`config.mk`:
```
export PLATFORM = asap7
export DESIGN_NAME = sprite_datapath
export DESIGN_NICKNAME = d
export VERILOG_FILES = /design/src/rtl/sprite_datapath.sv
export SDC_FILE = /design/constraint.sdc
export NUM_CORES = 1
export LEC_CHECK = 0
export BUFFER_PORTS_ARGS = -buffer_cell BUFx2_ASAP7_75t_R
export CORE_ASPECT_RATIO = 0.75
export CORE_MARGIN = 1.2
export CORE_UTILIZATION = 35
export CORNER = TC
export CTS_CLUSTER_SIZE = 40
export DETAILED_ROUTE_END_ITERATION = 16
export SYNTH_ARGS = -nofsm -noshare
export SYNTH_HDL_FRONTEND = slang
export SYNTH_SLANG_ARGS = --single-unit
```
`constraint.sdc`:
```
# times in ps, capacitances in fF
create_clock -name clk -period 967 [get_ports clk]
set_input_delay 193.4 -clock clk [delete_from_list [all_inputs] [get_ports clk]]
set_output_delay 193.4 -clock clk [all_outputs]
set_load 2 [all_outputs]
```
`src/rtl/sprite_datapath.sv`:
```
// Sprite datapath: holds player/bird positions, applies one-step moves on state entry,
// and sweeps a sprite box into the VGA adapter (erase in CLEAR, paint in DRAW).
module sprite_datapath #(
    parameter int unsigned SCREEN_W = 160,
    parameter int unsigned SCREEN_H = 120,
    parameter int unsigned SPR      = 4,
    parameter int unsigned STEP     = 1,
    parameter int unsigned P_X0     = 78,
    parameter int unsigned P_Y0     = 58,
    parameter int unsigned B_X0     = 10,
    parameter int unsigned B_Y0     = 100,
    parameter logic [2:0]  BG_COL   = 3'b011,
    parameter logic [2:0]  P_COL    = 3'b111,
    parameter logic [2:0]  B_COL    = 3'b100
) (
    input  logic       clk,
    input  logic       reset_n,
    input  logic [3:0] state,
    input  logic       porb,
    output logic [7:0] x_out,
    output logic [6:0] y_out,
    output logic [2:0] colour,
    output logic       plot,
    output logic       done_drawing,
    output logic [7:0] player_x,
    output logic [6:0] player_y,
    output logic [7:0] bird_x,
    output logic [6:0] bird_y
);

    localparam int unsigned XW   = 8;
    localparam int unsigned YW   = 7;
    localparam int unsigned XW1  = XW + 1;
    localparam int unsigned YW1  = YW + 1;
    localparam int unsigned CW   = $clog2(SPR);
    localparam int unsigned NPIX = SPR * SPR;
    localparam int unsigned IW   = $clog2(NPIX) + 1;

    localparam logic [3:0] ST_CLEAR = 4'd1;
    localparam logic [3:0] ST_RIGHT = 4'd2;
    localparam logic [3:0] ST_LEFT  = 4'd3;
    localparam logic [3:0] ST_DRAW  = 4'd5;
    localparam logic [3:0] ST_DOWN  = 4'd6;
    localparam logic [3:0] ST_UP    = 4'd7;

    typedef enum logic [1:0] {S_IDLE, S_SWEEP, S_DONE} sweep_t;

    sweep_t          sw_fsm;
    logic [3:0]      prev_state;
    logic [3:0]      sweep_state;
    logic            obj;
    logic            done_reg;
    logic [IW-1:0]   idx;
    logic [XW-1:0]   base_x;
    logic [YW-1:0]   base_y;

    logic            entry;
    logic            sweep_start;
    logic [XW-1:0]   sel_x;
    logic [YW-1:0]   sel_y;
    logic [XW:0]     x_up;
    logic [YW:0]     y_up;
    logic [XW-1:0]   x_right;
    logic [XW-1:0]   x_left;
    logic [YW-1:0]   y_down;
    logic [YW-1:0]   y_upmove;
    logic [CW-1:0]   cx;
    logic [CW-1:0]   cy;

    assign entry        = (state != prev_state);
    assign sweep_start  = entry && ((state == ST_CLEAR) || (state == ST_DRAW));
    assign done_drawing = done_reg && (state == sweep_state);
    assign cx           = idx[CW-1:0];
    assign cy           = idx[2*CW-1:CW];

    // Clamped one-step candidates for the selected object, computed one bit wider
    always_comb begin
        sel_x    = porb ? bird_x : player_x;
        sel_y    = porb ? bird_y : player_y;
        x_up     = {1'b0, sel_x} + XW1'(STEP);
        y_up     = {1'b0, sel_y} + YW1'(STEP);
        x_right  = (x_up > XW1'(SCREEN_W - SPR)) ? XW'(SCREEN_W - SPR) : x_up[XW-1:0];
        y_down   = (y_up > YW1'(SCREEN_H - SPR)) ? YW'(SCREEN_H - SPR) : y_up[YW-1:0];
        x_left   = ({1'b0, sel_x} < XW1'(STEP)) ? '0 : XW'({1'b0, sel_x} - XW1'(STEP));
        y_upmove = ({1'b0, sel_y} < YW1'(STEP)) ? '0 : YW'({1'b0, sel_y} - YW1'(STEP));
    end

    always_ff @(posedge clk or negedge reset_n) begin
        if (!reset_n) prev_state <= 4'hF;
        else          prev_state <= state;
    end

    // Position update on move-state entry only
    always_ff @(posedge clk or negedge reset_n) begin
        if (!reset_n) begin
            player_x <= XW'(P_X0);
            player_y <= YW'(P_Y0);
            bird_x   <= XW'(B_X0);
            bird_y   <= YW'(B_Y0);
        end else if (entry) begin
            case (state)
                ST_RIGHT: if (porb) bird_x <= x_right;  else player_x <= x_right;
                ST_LEFT:  if (porb) bird_x <= x_left;   else player_x <= x_left;
                ST_DOWN:  if (porb) bird_y <= y_down;   else player_y <= y_down;
                ST_UP:    if (porb) bird_y <= y_upmove; else player_y <= y_upmove;
                default: ;
            endcase
        end
    end

    // Sweep FSM: pixel 0 is emitted on the entry edge so it appears the cycle after entry
    always_ff @(posedge clk or negedge reset_n) begin
        if (!reset_n) begin
            sw_fsm      <= S_IDLE;
            sweep_state <= 4'h0;
            obj         <= 1'b0;
            done_reg    <= 1'b0;
            idx         <= '0;
            base_x      <= '0;
            base_y      <= '0;
            plot        <= 1'b0;
            x_out       <= '0;
            y_out       <= '0;
            colour      <= '0;
        end else if (sweep_start) begin
            sw_fsm      <= S_SWEEP;
            sweep_state <= state;
            obj         <= porb;
            done_reg    <= 1'b0;
            idx         <= IW'(1);
            base_x      <= sel_x;
            base_y      <= sel_y;
            plot        <= 1'b1;
            x_out       <= sel_x;
            y_out       <= sel_y;
            colour      <= (state == ST_CLEAR) ? BG_COL : (porb ? B_COL : P_COL);
        end else begin
            case (sw_fsm)
                S_SWEEP: begin
                    if (idx == IW'(NPIX)) begin
                        plot     <= 1'b0;
                        done_reg <= 1'b1;
                        sw_fsm   <= S_DONE;
                    end else begin
                        plot   <= 1'b1;
                        x_out  <= base_x + XW'(cx);
                        y_out  <= base_y + YW'(cy);
                        colour <= (sweep_state == ST_CLEAR) ? BG_COL : (obj ? B_COL : P_COL);
                        idx    <= idx + IW'(1);
                    end
                end
                default: plot <= 1'b0;
            endcase
        end
    end

endmodule

```
==> results of run 1 <==
through the flow:
step | hold WS [ps] | util | instances
2_1_floorplan | 57.7 | - | 612
3_3_place_gp | 60.6 | 0.400 | 734
3_5_place_dp | 60.3 | 0.400 | 734
4_1_cts | 59.9 | 0.409 | 750
5_1_grt | 61.3 | 0.409 | 750
6_report | 59.2 | 0.409 | 750
cells in the mapped netlist, drive strengths merged, types with 4 or more instances:
master	instances	area [um2]
OR4	4	0.408
INV	72	3.16
NAND2	30	2.62
OR3	27	2.36
AND4	10	1.04
AND3	14	1.24
AO21	57	5.00
XOR2	17	2.73
OA21	29	2.96
AND2	46	4.02
XNOR2	10	1.60
OAI21	9	1.05
BUF	26	2.14
DFFASRHQN	79	29.9
NOR2	21	1.84
OR2	14	1.22
AOI21	27	3.15
OA211	16	1.87
power groups by stage:
stage,logic [mW],clock network (mW),registers [mW]
2_1_floorplan,0.157,0,0.143
4_1_cts,0.184,0.0658,0.146
3_5_place_dp,0.183,0,0.149
6_report,0.183,0.0648,0.146
3_3_place_gp,0.183,0,0.149
5_1_grt,0.193,0.0692,0.148
flip-flops by register name, indices dropped and copies added (netlist names), 4 cells and up:
name	flops
prev_state	4
player_y	7
bird_y	7
x_out	8
bird_x	8
base_x	8
y_out	7
sweep_state	4
player_x	8
base_y	7
idx	5
critical path, stage by stage:
cell and delay, ps:
BUFx2 31, XOR2x2 42, AND5x1 39, BUFx2 22
area by class of cell:
type | instances | area, um2 | share of cell area
Clock buffer | 11 | 1.30 | 0.0158
Clock inverter | 5 | 0.481 | 0.00586
Inverter | 72 | 3.16 | 0.0385
Multi-Input combinational cell | 356 | 36.9 | 0.449
Sequential cell | 79 | 29.9 | 0.365
Tap cell | 90 | 2.62 | 0.0319
Tie cell | 79 | 3.46 | 0.0421
Timing Repair Buffer | 58 | 4.26 | 0.0518
cells by family (layout without fill, tap and decap cells):
family,after synthesis,after routing,share of synthesized area
AOI/OAI and AO/OA,155,155,0.231
xor gates and xnor gates,27,27,0.0600
adders and majority gates,2,2,0.00565
buffers and inverters,98,146,0.0735
DFF,79,79,0.415
other,1,79,0.000606
and+or+nand+nor,172,172,0.215
final timing paths:
check | cells after the start | startpoint | slack [ps] | end
min | 1 | base_x[3]$_DFFE_PN0P_ | 59 | base_x[3]$_DFFE_PN0P_
min in group asynchronous | 1 | reset_n | 142 | player_y[0]$_DFFE_PN0P_
max in group asynchronous | 2 | reset_n | 639 | prev_state[3]$_DFF_PN1_
max | 4 | state[2] | 445 | done_drawing
min reg2reg | 1 | base_x[3]$_DFFE_PN0P_ | 59 | base_x[3]$_DFFE_PN0P_
max reg2reg | 8 | idx[0]$_DFFE_PN0P_ | 617 | x_out[6]$_DFFE_PN0P_
metal layers:
metal,track usage,wire length (um),vias up
M5,0.00982,22,0
M6,0,0,0
M7,0,0,-
M3,0.125,735,236
M4,0.0263,107,36
M2,0.154,635,2846
M1,-,-,1943
==> qor.yml, run 1 <==
status:
  run_status: "finished, final reports clean"
floorplan:
  coreArea_um2: 201
  fp.dieH_um: 14.8
  die_area_um2: 282
  io_pins: 57
  initial_utilization: 0.360
  chipWidth_um: 19.0
  rows: 45
clocking:
  clk_pin_slew_worst_paths_ps: 26
  cts_tree: "built"
  root_buffer: "BUFx4"
  clock_sinks: 79
  clockBufferDepth: 2
  htree_levels: 3
  hold_buffers: 0
  cts_buffers: 9
  clk_latency_ps: 67
  post_cts_resize_count: 0
  post_cts.repair.setup_buffers: 0
logic_synthesis:
  ys_async_sr_fraction: 1.00
  synthFlopType: "DFFASRHQNx1"
  synth.avg_cell_area_um2: 0.135
  synth_warnings: 1
  yosysSeqAreaShare: 0.415
  ys_types: 39
  syn_area_um2: 72.2
  syn_inst: 534
  synth.ff_latch_count: 79
sta:
  finalCritPeriodShare: 0.540
  tightestPinTransition_ps: 190
  skew_ps: 4.91
  finalSetupViolations: 0
  slew_violations: 0
  finalHoldViolCount: 0
  maxSlewHeadroom: 0.405
  fin_crit_ps: 522
  fmaxAchievable_ghz: 1.92
  setup_tns_ps: 0
  rsz0062_at_grt: "no"
  setup_ws_ps: 445
cells_and_area:
  nFillCells: 1008
  layout_common_cells: "79 x DFFASRHQNx1, 79 x TIEHIx1, 71 x INVx1"
  antenna_cells: 0
  area_growth_pct: 13.7
  layout.nets: 664
  post-route-cell-area_um2: 82.1
  drive_gt1_frac: 0.327
power:
  p_comb_frac: 0.464
  p_switching_uw: 148
  power.internal_uw: 245
  power_density_mw_per_mm2: 4790
  power_frac_clock: 0.165
  power_leakage_nw: 59.8
  total_power_uw: 393
  peakVddDrop_v: 0.00164
  power_frac_seq: 0.371
  swShare: 0.376
setup_path:
  worstSetupStartpointType: "input port"
  worstSetupPathType: "input port to output pin"
  path_max_fanout: 11
  critPathArrivalTime_ps: 329
  critPathRequiredTime_ps: 774
  end_kind: "output pin"
run:
  max-cap-violations: 0
min_path:
  hp-class: "flop to flop"
grt:
  grtUsageTotal: 0.0648
  grt_start_max_net_pins: 56
  grt_pass1_wl_um: 2370
  grt_pass1_vias: 4567
  grt_overflow: 0
drt:
  via_count: 5061
  drtPass1Iterations: 3
  post-route-drc-count: 0
  ant_nets: 0
  viasPerCell: 6.75
  dr.first_iter.drc_count: 122
  wl_um: 1500
  detail_route.wl_per_cell_um: 2.00
place:
  dpl_cell_area_um2: 80.4
  io_buffers: 56
  place.gp.congestion: 0.568
  detailed_place_hpwl_um: 1110
  place_ws_ps: 414
No activity file was read; power rests on OpenSTA's default activity.
==> inputs of run 2 (changes only) <==
ABC_AREA = 1   (was not set)
clock period = 520 ps   (was 967 ps; I/O delays follow)
==> run 2 against run 1 <==
  * Non-clock buffer count increased by 1
  * Worst setup slack worse by 290 ps
  * Combinational power grew to 2.6 times the previous value
  * Critical endpoint is now player_x[2]$_DFFE_PN1P_
==> qor.yml, run 2 <==
setup_path:
  critPathRequiredTime_ps: 566  # -207 ps
  crit_family: "simple AND/OR/NAND/NOR gates"
  cp_slowest_cell: "BUFx2"
  worstSetupStartpointType: "input port"
  max_stage_delay_ps: 40  # about the same
  worstSetupPathType: "input port to flop"
  path_max_fanout: 17  # +6
  path_cells: "BUFx2 > BUFx6f > NAND2x2 > OAI21x1 > NAND2x2 > NOR3x2 > NAND3x1 > OAI21x1 > NOR2x1 > OAI21x1 > NAND2x2"
  end_kind: "flop"
  cp.buffers_inverters: 2  # unchanged
  critPathArrivalTime_ps: 415  # +86 ps
drt:
  via_count: 4723  # -6.7%
  viasPerCell: 6.41  # -5.0%
  wl_um: 1390  # -7.4%
  routed-wl-m4_um: 86  # -20%
  drt-m2-wl_um: 608  # -4.3%
  post-route-drc-count: 0  # unchanged
  ant_nets: 0  # unchanged
  dr.first_iter.drc_count: 78  # -36%
  detail_route.wl_per_cell_um: 1.88  # -5.8%
  m3_length_um: 665  # -9.5%
  drtPass1Iterations: 4  # +1
cells_and_area:
  layout.cells.non_filler: 737  # -1.7%
  layout.nets: 651  # -2.0%
  layout_common_cells: "91 x INVx1, 79 x DFFASRHQNx1, 79 x TIEHIx1"
  area_growth_pct: 14.8
  nFillCells: 994  # -1.4%
  antenna_cells: 0  # unchanged
  multi_input_area_um2: 34.6  # -6.2%
  regArea_um2: 29.9  # unchanged
  layout_commonest_cell: "INVx1"
  drive_gt1_frac: 0.260  # -0.0676
run:
  max-cap-violations: 0  # unchanged
logic_synthesis:
  synth_commonest_cells: "91 x INVx1, 79 x DFFASRHQNx1, 62 x NOR2x1, 38 x AOI21x1, 35 x AO21x1"
  ys_async_sr_fraction: 1.00  # unchanged
  synthFlopType: "DFFASRHQNx1"
  synth_top_area_cell: "DFFASRHQNx1"
  synth_area_leaders: "DFFASRHQNx1 42%, NOR2x1 7.7%, AOI21x1 6.3%"
  syn_inst: 511  # -4.3%
  yosys.area.top_type_share: 0.423  # +0.00837
  synth.ff_latch_count: 79  # unchanged
  ys_types: 31  # -21%
  syn_area_um2: 70.8  # -2.0%
  synth.avg_cell_area_um2: 0.139  # +2.4%
  yosysSeqAreaShare: 0.423  # +0.00837
  synth.most_common_cell: "INVx1"
  synth_warnings: 1  # unchanged
grt:
  grt_start_max_net_pins: 47  # -16%
  grt_overflow: 0  # unchanged
  grt_pass1_vias: 4396  # -3.7%
  grtUsageTotal: 0.0634  # -0.00133
  grt_pass1_wl_um: 2250  # -5.1%
status:
  run_status: "finished, final reports clean"
clocking:
  clk_pin_slew_worst_paths_ps: 25  # -2 ps
  post_cts.repair.setup_buffers: 0  # unchanged
  clk_latency_ps: 65  # -2 ps
  cts_tree: "built"
  root_buffer: "BUFx4"
  hold_buffers: 0  # unchanged
  post_cts_resize_count: 0  # unchanged
  htree_levels: 3  # unchanged
  cts_buffers: 9  # unchanged
  clockBufferDepth: 2  # unchanged
  clock_sinks: 79  # unchanged
sta:
  rsz0062_at_grt: "no"
  setup_tns_ps: 0  # unchanged
  finalHoldViolCount: 0  # unchanged
  whs_ps: 44.8  # -14.4 ps
  skew_ps: 4.48  # -0.427 ps
  finalCritPeriodShare: 0.708
  fin_crit_ps: 368
  fmaxAchievable_ghz: 2.72
  setup_ws_ps: 152  # -293 ps
  maxSlewHeadroom: 0.457  # +0.0519
  slew_violations: 0  # unchanged
  finalSetupViolations: 0  # unchanged
  tightestPinTransition_ps: 174  # -16.6 ps
place:
  dp_cells: 721  # -1.8%
  place.gp.congestion: 0.546  # -3.8%
  place_ws_ps: 84.8  # -329 ps
  io_buffers: 56  # unchanged
  detailed_place_hpwl_um: 1070  # -3.9%
power:
  power_leakage_nw: 51.0  # -15%
  total_power_uw: 902  # +130%
  peakVddDrop_v: 0.00335  # +100%
  power_density_mw_per_mm2: 11100  # +130%
floorplan:
  chipWidth_um: 18.8  # -0.87%
  fp.dieH_um: 14.7  # -0.84%
  coreArea_um2: 199  # -0.98%
  die_area_um2: 277  # -1.7%
  initial_utilization: 0.356  # -0.00363
  io_pins: 57  # unchanged
  rows: 45  # unchanged
min_path:
  hp-class: "input port to flop"
==> run 2: metrics by stage <==
stage / cell area (um2) / utilization
6_report: 81.3 / 0.409
5_1_grt: 81.3 / 0.409
4_1_cts: 81.3 / 0.409
3_5_place_dp: 79.5 / 0.400
3_3_place_gp: 79.5 / 0.400
2_1_floorplan: 74.2 / -
==> run 2: worst paths after layout <==
check                                              from                 endpoint  slack (ps)  cells after the start
worst max-delay path                               porb  player_x[2]$_DFFE_PN1P_         152                     11
worst min-delay path                           state[0]  prev_state[0]$_DFF_PN1_          45                      1
worst max register to register  prev_state[2]$_DFF_PN1_     x_out[7]$_DFFE_PN0P_         186                      7
worst min register to register       idx[4]$_DFFE_PN0P_       idx[4]$_DFFE_PN0P_          56                      1
min in group asynchronous                       reset_n  player_y[0]$_DFFE_PN0P_          57                      1
max in group asynchronous                       reset_n     x_out[4]$_DFFE_PN0P_         335                      2
==> run 2: cell type report <==
class	instances	share of cell area
clock inverters	5	0.00574
well taps	90	0.0323
repair buffers	59	0.0543
inverters	98	0.0542
clock buffers	11	0.0163
flip-flops and latches	79	0.368
tie cells	79	0.0425
multi-input cells	316	0.426
==> run 2: logic make-up (layout without fill, tap and decap cells) <==
kind of cell             after synthesis  count (layout)  share of synthesized area
XOR/XNOR                              29              29                     0.0657
buffers and inverters                115             173                     0.0869
AO/OA/AOI/OAI                        128             128                      0.201
AND/OR/NAND/NOR                      157             157                      0.217
adder cells (fa/ha/maj)                2               2                    0.00577
flip-flops                            79              79                      0.423
other                                  1              79                   0.000618
==> run 2: per-layer routing <==
layer,share of wire,up-vias,global-route usage
M1,-,1789,-
M2,0.44,2712,0.150
M3,0.48,188,0.124
M4,0.062,34,0.0214
M5,0.021,0,0.0131
M6,0,0,0
M7,0,-,0
==> run 2: power breakdown <==
part           switching (mW)  total [mW]  internal, mW
sequential             0.0379       0.300         0.262
combinational           0.278       0.481         0.203
clock                  0.0689       0.122        0.0526
total                   0.385       0.902         0.518
